### src/rtl/timer_irq_ctrl.sv
// ----------------------------------------------------------------------------
// timer_irq_ctrl
// Memory-mapped interval timer with a single level interrupt request.
//
// Register map (word addresses, addr[1:0] ignored):
//   BASE_ADDR + 0 : TH   reload value
//   BASE_ADDR + 4 : TL   free-running up counter
//   BASE_ADDR + 8 : TCON {pending, int_enable, timer_enable}
//
// Ports:
//   clk    in   system clock, all state changes on the rising edge
//   reset  in   synchronous active-high reset, highest priority
//   addr   in   32-bit byte address
//   wdata  in   32-bit write data
//   rd     in   read strobe (read data is combinational)
//   wr     in   write strobe, sampled on the rising edge
//   rdata  out  read data, zero when not reading a decoded register
//   irq    out  level interrupt request = TCON[1] & TCON[2]
// ----------------------------------------------------------------------------
module timer_irq_ctrl #(
  parameter logic [31:0] BASE_ADDR = 32'h4000_0000,
  parameter int          TCON_W    = 3
) (
  input  logic        clk,
  input  logic        reset,
  input  logic [31:0] addr,
  input  logic [31:0] wdata,
  input  logic        rd,
  input  logic        wr,
  output logic [31:0] rdata,
  output logic        irq
);

  localparam logic [29:0] TH_WORD   = BASE_ADDR[31:2];
  localparam logic [29:0] TL_WORD   = TH_WORD + 30'd1;
  localparam logic [29:0] TCON_WORD = TH_WORD + 30'd2;

  logic [31:0]       th_q,   th_d;
  logic [31:0]       tl_q,   tl_d;
  logic [TCON_W-1:0] tcon_q, tcon_d;

  logic              sel_th_s;
  logic              sel_tl_s;
  logic              sel_tcon_s;
  logic              ovf_s;
  logic [TCON_W-1:0] tcon_set_s;
  logic              addr_lsb_unused_s;

  // Byte offset within a word carries no meaning for this block.
  assign addr_lsb_unused_s = ^addr[1:0];

  // Address decode on the word address only.
  always_comb begin
    sel_th_s   = (addr[31:2] == TH_WORD);
    sel_tl_s   = (addr[31:2] == TL_WORD);
    sel_tcon_s = (addr[31:2] == TCON_WORD);
  end

  // Overflow detection and status-set request, both from pre-write state.
  always_comb begin
    ovf_s         = tcon_q[0] && (tl_q == 32'hFFFF_FFFF);
    tcon_set_s    = '0;
    if (ovf_s && tcon_q[1]) begin
      tcon_set_s[2] = 1'b1;
    end else begin
      tcon_set_s[2] = 1'b0;
    end
  end

  // Next-state: bus writes win over counting, except the pending set,
  // which is OR-ed in so a software clear cannot swallow an overflow.
  always_comb begin
    th_d   = th_q;
    tl_d   = tl_q;
    tcon_d = tcon_q;

    if (wr && sel_th_s) begin
      th_d = wdata;
    end else begin
      th_d = th_q;
    end

    // Reload uses th_q, so a same-cycle TH write affects only the next period.
    if (wr && sel_tl_s) begin
      tl_d = wdata;
    end else if (ovf_s) begin
      tl_d = th_q;
    end else if (tcon_q[0]) begin
      tl_d = tl_q + 32'd1;
    end else begin
      tl_d = tl_q;
    end

    if (wr && sel_tcon_s) begin
      tcon_d = wdata[TCON_W-1:0] | tcon_set_s;
    end else begin
      tcon_d = tcon_q | tcon_set_s;
    end
  end

  // State registers with synchronous reset.
  always_ff @(posedge clk) begin
    if (reset) begin
      th_q   <= 32'd0;
      tl_q   <= 32'd0;
      tcon_q <= '0;
    end else begin
      th_q   <= th_d;
      tl_q   <= tl_d;
      tcon_q <= tcon_d;
    end
  end

  // Combinational read mux; shows pre-write values when rd and wr coincide.
  always_comb begin
    rdata = 32'd0;
    if (rd) begin
      case ({sel_th_s, sel_tl_s, sel_tcon_s})
        3'b100:  rdata = th_q;
        3'b010:  rdata = tl_q;
        3'b001:  rdata = {{(32-TCON_W){1'b0}}, tcon_q};
        default: rdata = 32'd0;
      endcase
    end else begin
      rdata = 32'd0;
    end
  end

  // Interrupt enable masks the request but leaves the pending bit intact.
  assign irq = tcon_q[1] & tcon_q[2];

endmodule

### config.mk
export PLATFORM = asap7
export DESIGN_NAME = timer_irq_ctrl
export DESIGN_NICKNAME = d
export VERILOG_FILES = /design/src/rtl/timer_irq_ctrl.sv
export SDC_FILE = /design/constraint.sdc
export NUM_CORES = 1
export LEC_CHECK = 0
export ABC_AREA = 1
export BUFFER_PORTS_ARGS = -buffer_cell BUFx4_ASAP7_75t_R
export CAP_MARGIN = 20
export CORE_MARGIN = 0.5
export CORE_UTILIZATION = 45
export CORNER = WC
export DETAILED_ROUTE_END_ITERATION = 16
export PLACE_DENSITY = 0.66
export SLEW_MARGIN = 5
export SYNTH_ARGS = -nofsm -noshare
export SYNTH_HDL_FRONTEND = slang
export SYNTH_SLANG_ARGS = --single-unit
export TNS_END_PERCENT = 1
### constraint.sdc
# times in ps, capacitances in fF
create_clock -name clk -period 440 [get_ports clk]
set_clock_uncertainty 15 [all_clocks]
set_input_delay 22 -clock clk [delete_from_list [all_inputs] [get_ports clk]]
set_output_delay 22 -clock clk [all_outputs]
set_load 1 [all_outputs]
# ---- Word-level counts from Yosys, hierarchy flattened
# Index checks and enable logic that the tools add are counted.
dict set report op_classes {
  n_addsub 1
  n_eq_ne 7
  muxes 7
  bitwise_logic 3
  reduce_logical 6
}
# operator n
set op_table {}
lappend op_table {{$mux W32} 4}
lappend op_table {{$pmux W32 S3} 1}
lappend op_table {{$eq A30 B29 Y1 const B} 3}
lappend op_table {{$add A32 B1 Y32 const B} 1}
lappend op_table {{$eq A32 B32 Y1 const B} 1}
lappend op_table {{$or A3 B3 Y3} 2}
lappend op_table {{$logic_and A1 B1 Y1} 5}
lappend op_table {{$eq A3 B1 Y1 const B} 1}
lappend op_table {{$eq A3 B2 Y1 const B} 1}
lappend op_table {{$eq A3 B3 Y1 const B} 1}
lappend op_table {{$mux W3} 1}
lappend op_table {{$reduce_bool A3 Y1} 1}
lappend op_table {{$and A1 B1 Y1} 1}
lappend op_table {{$mux W1} 1}
dict set report totals {
  reg_bits 67
  inputBits 68
  out_inout_bits 33
  elab_cells 27
}

# ---- Longest topological paths before layout
# Gate-level depths: netlist (run 1).
dict set report logic_depth {
  word_depth 6
  depth_mapped 11
  mapped_depth_nobuf 11
}

# ---- Worst setup path before layout (run 1)
# OpenSTA, ideal clock, no wires.
dict set report synth_path {
  path_kind {register -> register}
  start {reg tl_q[0]}
  end {reg tl_q[31]}
  setup_ps 29.9
  t_arrival_ps 423.1
  required_time_ps 395.1
  setup_slack_ps -28.0
  path_stages_with_launch 12
  n_path_buf 1
  synth_period_minus_slack_ps 468.0
  path_cell_list {DFFHQNx1 NOR2x2 NAND2x2 NOR2x2 NAND2x2 NOR2x2 NAND2x2 INVx6 BUFx12f AOI21x1 OAI21x1 AOI21x1}
}
dict set report synth_between {
  elab_chain_len 4
  elab_cells_between_ends 7
  cone_classes {add/sub: 1; eq/ne: 1; mux: 3; reduce/logical: 2}
}
# element line
set synth_lines {}
lappend synth_lines {{start: declaration} 39} ;# logic [31:0] tl_q, tl_d;
lappend synth_lines {{start signal: assignment} 109} ;# tl_q <= tl_d;
lappend synth_lines {{$add A32 B1 Y32 / $eq A32 B32 Y1 (equally long branches)} {89, 61}}
lappend synth_lines {{$mux W32 / $logic_and A1 B1 Y1 (equally long branches)} {88, 61}}
lappend synth_lines {{$mux W32} 86} ;# end else if (ovf_s) begin
lappend synth_lines {{$mux W32} 84} ;# if (wr && sel_tl_s) begin
# Parallel ways exist; a longest one is shown, timed or not. The select of a mux whose other input is x is not followed.
# A chain may end at the register's enable or synchronous reset.

# ---- Final worst setup path (run 1)
dict set report layout_path {
  start {in addr[21]}
  end {out rdata[22]}
}
dict set report layout_between {
  elab_chain_len 4
  elab_cells_between_ends 8
  cone_classes {eq/ne: 6; mux: 2}
}
# element line
set layout_lines {}
lappend layout_lines {{start: declaration} 26} ;# input logic [31:0] addr,
lappend layout_lines {{$eq A30 B29 Y1 (on tied branches)} {56, 54, 55}}
lappend layout_lines {{$eq A3 B1 Y1, or another cell as far along} 118} ;# case ({sel_th_s, sel_tl_s, sel_tcon_s})
lappend layout_lines {{$pmux W32 S3 *} 118}
lappend layout_lines {{$mux W32 *} 117} ;# if (rd) begin
lappend layout_lines {{end: declaration} 30} ;# output logic [31:0] rdata,
# Every way passes the cells marked *; elsewhere a longest branch is shown, timed or not.

==> results of run 1 <==
==> stage by stage <==
stage          setup TNS (ps)  hold slack, ps  worst slack (ps)  total power (W)  std cells
6_report               -0.456            3.82            -0.365         0.000317       1122
4_1_cts                 -26.7            1.63             -4.79         0.000317       1100
3_3_place_gp            -77.6            63.6             -6.77         0.000180       1007
3_5_place_dp             -245            64.9             -17.5         0.000180       1007
2_1_floorplan            -508            19.8             -28.0         0.000163        767
5_1_grt                  -248            3.78             -11.3         0.000323       1122
==> where the power goes <==
group	total (W)	leakage, nW	internal, W	switching, W
logic	0.0000412	1430	0.0000201	0.0000196
registers	0.000141	167	0.000141	0.000000000000196
clock network	0.000134	43.7	0.0000789	0.0000553
==> worst max path at each step <==
stage | to | slack, ps
floorplan | tl_q[31] | -28
global placement | tl_q[18] | -7
detailed placement | tl_q[13] | -18
CTS | rdata[6] | -5
global route | rdata[22] | -11
finish | rdata[22] | -0.4
==> state kept, by name, summed over array words and instances (netlist names) <==
| register | cells |
|---|---|
| th_q | 32 |
| tl_q | 32 |
| tcon_q | 3 |
==> worst max-delay path, cell delays in order <==
cell and delay (ps):
BUFx4 32, NOR2x1 21, NAND3x1 33, NOR2x1 33, NAND2x2 35, NOR2x1 28, AND2x2 39, OAI21x1 21
BUFx6f 36, BUFx6f 35, NOR2x1 21, BUFx4 41
==> layout by cell type, fill, tap and decap left out, types with 9 or more instances in the layout <==
master / count
OAI21x1: 39
NOR2x1: 129
AND2x2: 17
AND3x1: 21
AND3x2: 13
NAND2x1: 88
DFFHQNx1: 67
XOR2x2: 16
BUFx2: 145
AOI21x1: 82
NOR2x2: 18
AO21x1: 19
NAND3x1: 51
BUFx4: 107
OA21x2: 9
BUFx3: 13
INVx1: 95
BUFx6f: 18
OA22x2: 29
==> cell families after synthesis <==
family / Yosys count
and+or+nand+nor: 360
AOI/OAI and AO/OA: 181
buffers and inverters: 141
DFF: 67
xor gates and xnor gates: 18
==> metal layers <==
| layer | GRT usage (%) | part of all wire (%) | routed length [um] |
|---|---|---|---|
| M2 | 25.3 | 38 | 813 |
| M3 | 25.5 | 52 | 1130 |
| M4 | 2.42 | 6.8 | 147 |
| M5 | 2.46 | 3.0 | 65 |
| M6 | 0 | 0 | 0 |
| M7 | 0 | 0 | 0 |
==> what timing repair did <==
action | in CTS | in global routing
setup buffers | 0 | 18
resized for setup | 1 | 18
hold buffers | 78 | 0
endpoints found under the setup margin | 19 | 62
pin swaps | 12 | 11
hold endpoints to repair | 66 | 0
cloned | 0 | 4
==> area by class of cell <==
| class | instances | share of cell area [%] |
|---|---|---|
| timing repair buffer | 276 | 21.3 |
| clock inverter | 1 | 0.0629 |
| inverter | 99 | 3.86 |
| multi-input combinational | 559 | 53.2 |
| sequential | 67 | 16.9 |
| clock buffer | 14 | 1.92 |
| tap | 104 | 2.62 |
| timing repair inverter | 2 | 0.164 |
==> results.json, run 1 <==
{
  "async_flop_share_pct": 0,
  "cp-startpoint": "addr[21]",
  "drt-pass1-iter-count": 4,
  "worst_r2r_endpoint": "tl_q[9]",
  "hold_depth": 6,
  "synth-simple-area-share_pct": 41.7,
  "fillCellCount": 1074,
  "rr_startpoint": "tl_q[3]",
  "worst_slew_pin_slew_ps": 156,
  "antennaDiodeCount": 0,
  "slew_viol_final": 0,
  "nNetsFinal": 1082,
  "crit_path_start_kind": "input pin",
  "synth_compound_area_share_pct": 24.0,
  "worst-setup-path-type": "in2out",
  "cts.clk_slew.worst_paths_ps": 34,
  "clock_latency_ps": 94,
  "grt-ovfl-total": 0,
  "gp_congestion": 0.569,
  "required_ps": 403,
  "clock.fmax_mhz": 2270,
  "cts_inserted_buffers": 9,
  "synth-xor-area-share_pct": 3.23,
  "violations": "setup timing",
  "rrSetupSlack_ps": 3,
  "cts_root_buf": "BUFx4",
  "status": "finished, violations left",
  "synth_area_leaders": "DFFHQNx1 (22%), NOR2x1 (13%), AOI21x1 (11%)",
  "final_core_util_pct": 58.8,
  "synth_ff_type": "DFFHQNx1",
  "grt_pass1_vias": 7292,
  "h-tree-depth": 3,
  "ios": 101,
  "synthCells": 767,
  "synth.distinct_cells": 34,
  "grt.total_usage_pct": 11.6,
  "hold_violations": 0,
  "grt_max_degree": 51,
  "grt_pass1_wl_um": 3380,
  "yosysSeqAreaShare_pct": 21.9,
  "start_util_pct": 45.3,
  "cap_violations": 0,
  "wl_um": 2150,
  "drc": 0,
  "clock_path_buffers": 2,
  "dieArea_um2": 228,
  "clock_sinks": 67,
  "synthToLayoutAreaGrowth_pct": 29.9,
  "via_per_inst": 6.56,
  "initialDrtViolationCount": 110,
  "synthTopCellsByCount": "NOR2x1 (129), INVx1 (96), NAND2x1 (89), AOI21x1 (82), DFFHQNx1 (67)",
  "synth_fa_ha_area_share_pct": 0,
  "synth_warnings": 1,
  "multiInputGateArea_um2": 61.7,
  "hpwl_um": 1550,
  "layout_setup_ws_ps": -0.365,
  "cts_tree": "done",
  "syn-num-nets": 835,
  "p_leak_nw": 1640,
  "critPathMaxFanout": 7,
  "peakVddDrop_v": 0.00140,
  "rows": 52,
  "avgSynthCellArea_um2": 0.116,
  "die_h_um": 15.1,
  "period_share_pct": 100,
  "min_to": "tl_q[25]",
  "rr_worst_depth": 11,
  "avgRoutedWirePerCell_um": 1.92,
  "syn_area_um2": 89.3,
  "drive_gt1_share_pct": 40.4,
  "dpl_cell_area_um2": 105,
  "final_area_um2": 116,
  "dr_total_vias": 7355,
  "period_needed_ps": 440,
  "hold_class": "in2reg",
  "regArea_um2": 19.5,
  "worstHoldStart": "wdata[25]",
  "worstPathArrival_ps": 403,
  "portBuffers": 98,
  "synth_comb_area_leader": "simple AND/OR/NAND/NOR gates",
  "core_area_um2": 197,
  "die_width_um": 15.1,
  "power_density_nw_per_um2": 2730,
  "setup_violations": 2,
  "relSlewSlack_pct": 51.3,
  "synth_seq_cells": 67,
  "yosysTopAreaCell": "DFFHQNx1",
  "end_kind": "output pin",
  "netlist.area_leader.share_pct": 21.9,
  "ant_nets": 0,
  "yosysMostFrequentCell": "NOR2x1",
  "rsz0062_at_grt": "true"
}
No activity file was read; power rests on OpenSTA's default activity.
==> run 2: changes to the inputs <==
- PLACE_DENSITY: 0.66 -> 0.64
- TNS_END_PERCENT: 1 -> default
- clock period: 440 -> 550 ps (I/O delays scaled with it)
==> results.json, run 2 (synthesis results as in run 1) <==
{
  "layout_common_cells": "NOR2x1 (129), BUFx4 (107), BUFx2 (100)",
  "hold_violations": 0,
  "cts_tree": "done",
  "cts_root_buf": "BUFx4",
  "rsz0062_at_grt": "false",
  "cts_setup_buffers": 0,
  "p_leak_nw": 1420,
  "cap_violations": 0,
  "clock_path_buffers": 2,
  "grt_pass1_wl_um": 3190,
  "clock.fmax_mhz": 1990,
  "start_util_pct": 45.3,
  "dpl_cell_area_um2": 101,
  "stdcell_count": 1047,
  "rows": 52,
  "final_core_util_pct": 54.9,
  "die_width_um": 15.1,
  "critPathMaxFanout": 22,
  "die_h_um": 15.1,
  "slew_viol_final": 0,
  "layout_commonest_cell": "NOR2x1",
  "crit_path_start_kind": "flip-flop",
  "portBuffers": 98,
  "period_needed_ps": 503,
  "dp_cells": 955,
  "dr_total_vias": 6943,
  "worstPathArrival_ps": 574,
  "drt-pass1-iter-count": 2,
  "grt_pass1_vias": 6942,
  "grt-ovfl-total": 0,
  "drive_gt1_share_pct": 35.3,
  "clock_latency_ps": 94,
  "hold_class": "in2reg",
  "clock_sinks": 67,
  "synthToLayoutAreaGrowth_pct": 21.3,
  "reg.largest.list": "th_q: 32 flops, tl_q: 32 flops, tcon_q: 3 flops",
  "via_per_inst": 6.63,
  "end_kind": "flip-flop",
  "power_w": 0.000232,
  "hpwl_um": 1450,
  "cts_resized": 0,
  "gp_congestion": 0.560,
  "dieArea_um2": 228,
  "initialDrtViolationCount": 59,
  "ant_nets": 0,
  "antennaDiodeCount": 0,
  "drc": 0,
  "cts_inserted_buffers": 9,
  "setup_violations": 0,
  "avgRoutedWirePerCell_um": 1.87,
  "worst_slew_pin_slew_ps": 203,
  "worst-setup-path-type": "reg2reg",
  "h-tree-depth": 3,
  "setup_tns_ps": 0,
  "period_share_pct": 91.4,
  "peakVddDrop_v": 0.000962,
  "grt.total_usage_pct": 10.9,
  "required_ps": 622,
  "ios": 101,
  "grt_max_degree": 38,
  "final_area_um2": 108,
  "power_density_nw_per_um2": 2140,
  "core_area_um2": 197,
  "cts.clk_slew.worst_paths_ps": 33,
  "nNetsFinal": 1007,
  "relSlewSlack_pct": 36.6,
  "status": "completed",
  "wl_um": 1960
}
[run 2: cell count changes in the layout (fill, tap and decap cells not counted), sizes merged]
cell	before	now
BUF	290	218
INV	102	99
[run 2: area by class of cell]
| class | count | area, um2 |
|---|---|---|
| fill | 1084 | 88.9 |
| inverter | 99 | 4.46 |
| clock buffer | 15 | 1.79 |
| sequential | 67 | 19.5 |
| multi-input combinational | 559 | 61.5 |
| tap | 104 | 3.03 |
| timing repair buffer | 203 | 18.0 |
[run 2: path summary, 6_finish.rpt]
| path | start | end | slack, ps | depth (start not counted) |
|---|---|---|---|---|
| min reg2reg | th_q[31] | tl_q[31] | 93 | 3 |
| max reg2reg | tl_q[23] | tl_q[13] | 47 | 9 |
| max | tl_q[23] | tl_q[13] | 47 | 9 |
| min | wdata[25] | tl_q[25] | 10 | 6 |
[run 2: timing repair]
item                                    4_1_cts  5_1_grt
endpoints found under the setup margin        0        0
hold endpoints to repair                     63        0
hold buffers                                 77        0
[run 2: per-layer routing]
metal	vias to the layer above	GRT usage (%)	wire, um
M7	-	0	0
M6	0	0	0
M5	0	2.04	47
M4	79	2.73	132
M3	308	23.7	1030
M2	3732	24.0	754
M1	2824	-	-
[run 2: stage by stage]
stage               setup WS [ps]  hold WS, ps
finish                       47.5         9.81
global route                 27.2         4.59
CTS                          49.3         5.93
detailed placement           54.5         70.9
global placement             57.6         69.1
floorplan                    82.0         25.3
[run 2: report_power, final]
| part | switching, W | leakage (nW) | internal [W] |
|---|---|---|---|
| clock network | 0.0000401 | 31.4 | 0.0000461 |
| logic | 0.0000155 | 1220 | 0.0000156 |
| registers | 0.000000000000218 | 167 | 0.000113 |
| total | 0.0000556 | 1420 | 0.000175 |
[run 2: critical path, cell delays in order (launching register included)]
cell      delay (ps)
DFFHQNx1         104
NOR2x1            39
AND2x2            45
NAND2x1           23
NOR2x1            46
NAND2x2           67
INVx6             53
NAND2x1           30
AND3x2            50
NOR2x2            15
==> run 3: changes to the inputs <==
- CORE_ASPECT_RATIO: default -> 0.75
- SKIP_CTS_REPAIR_TIMING: default -> 1
==> results.json, run 3 (synthesis results as in run 1) <==
{
  "grt.total_usage_pct": 10.7,
  "path_cells": "NOR2x1 -> AND2x2 -> NAND2x1 -> NOR2x1 -> NAND2x2 -> INVx6 -> NAND2x1 -> NAND3x1 -> AOI21x1",
  "critPathMaxFanout": 22,
  "grt_max_degree": 35,
  "reg.largest.list": "th_q: 32 flops, tl_q: 32 flops, tcon_q: 3 flops",
  "dr_total_vias": 6989,
  "via_per_inst": 6.80,
  "rsz0062_at_grt": "false",
  "clock.fmax_mhz": 1940,
  "antennaDiodeCount": 0,
  "power_density_nw_per_um2": 2210,
  "core_area_um2": 197,
  "cts_tree": "done",
  "clock_path_buffers": 2,
  "cts_root_buf": "BUFx4",
  "worst_slew_pin_slew_ps": 182,
  "die_width_um": 17.3,
  "portBuffers": 98,
  "drc": 0,
  "slew_viol_final": 0,
  "drt-pass1-iter-count": 2,
  "worst-path-buf-inv": 1,
  "layout_commonest_cell": "NOR2x1",
  "setup_tns_ps": 0,
  "status": "completed",
  "hold_violations": 0,
  "p_leak_nw": 1420,
  "cap_violations": 0,
  "cts_inserted_buffers": 9,
  "end_kind": "flip-flop",
  "setup_violations": 0,
  "period_needed_ps": 515,
  "layout_common_cells": "NOR2x1 (129), BUFx4 (107), INVx1 (96)",
  "hold_class": "in2reg",
  "grt_pass1_vias": 6641,
  "gp_congestion": 0.573,
  "cp_top_family": "simple AND/OR/NAND/NOR gates",
  "final_core_util_pct": 54.7,
  "ant_nets": 0,
  "rr_startpoint": "tl_q[20]",
  "initialDrtViolationCount": 67,
  "synthToLayoutAreaGrowth_pct": 20.7,
  "cp-startpoint": "tl_q[20]",
  "nNetsFinal": 1003,
  "peakVddDrop_v": 0.00122,
  "max_stage_delay_ps": 112,
  "wl_um": 2020,
  "clock_latency_ps": 93,
  "drive_gt1_share_pct": 35.0,
  "relSlewSlack_pct": 43.1,
  "dieArea_um2": 228,
  "worstPathArrival_ps": 566,
  "worstHoldStart": "wdata[25]",
  "die_h_um": 13.2,
  "avgRoutedWirePerCell_um": 1.96,
  "grt_pass1_wl_um": 3150,
  "ios": 101,
  "cts.clk_slew.worst_paths_ps": 35,
  "crit_path_start_kind": "flip-flop",
  "clock_sinks": 67,
  "rows": 45,
  "h-tree-depth": 3,
  "start_util_pct": 45.4,
  "required_ps": 601,
  "hpwl_um": 1470,
  "worst-setup-path-type": "reg2reg",
  "grt-ovfl-total": 0,
  "period_share_pct": 93.7,
  "slowest_stage": "DFFHQNx1"
}
[run 3: cell count changes in the layout (fill, tap and decap cells not counted)]
cell	change
BUFx3	+2
BUFx24	+1
BUFx2	-7
BUFx10	-1
BUFx5	+1
BUFx4f	-1
[run 3: tightest hold or removal path: cells and delay by family]
family                 cells  cell delay (ps)
buffers and inverters      3               76
AOI/OAI and AO/OA          2               27
and+or+nand+nor            1               11
[run 3: metal layers]
layer / wire length (um) / up-vias / global-route usage, %
M5: 42 / 0 / 1.90
M4: 156 / 73 / 2.63
M1: - / 2815 / -
M3: 965 / 354 / 20.9
M6: 0 / 0 / 0
M7: 0 / - / 0
M2: 855 / 3747 / 26.4
[run 3: stage by stage]
step	worst slack [ps]	hold slack (ps)	cells	cell area, um2	total power, W
2_1_floorplan	82.0	25.3	767	89.3	0.000130
3_3_place_gp	55.2	69.5	940	100	0.000144
3_5_place_dp	42.4	69.2	940	100	0.000144
4_1_cts	35.6	-36.0	954	102	0.000234
5_1_grt	13.6	9.33	1028	108	0.000245
6_report	34.8	9.38	1028	108	0.000238
[run 3: final cells by class]
class                           count  area (um2)
Fill cell                        1060        89.1
Multi-Input combinational cell    559        61.5
Sequential cell                    67        19.5
Timing Repair Buffer              199        17.7
Inverter                           99        4.46
Tap cell                           90        2.62
Clock buffer                       14        1.91
[run 3: power breakdown]
group / switching (W) / internal [W] / total, W
combinational: 0.0000155 / 0.0000156 / 0.0000324
sequential: 0.000000000000222 / 0.000113 / 0.000113
clock: 0.0000407 / 0.0000519 / 0.0000927
total: 0.0000563 / 0.000181 / 0.000238
[run 3: path summary, 6_finish.rpt]
check	end	slack [ps]	depth (start not counted)
hold / removal	tl_q[25]	9	6
setup reg to reg	tl_q[6]	35	9
hold reg to reg	th_q[11]	94	2
setup / recovery	tl_q[6]	35	9
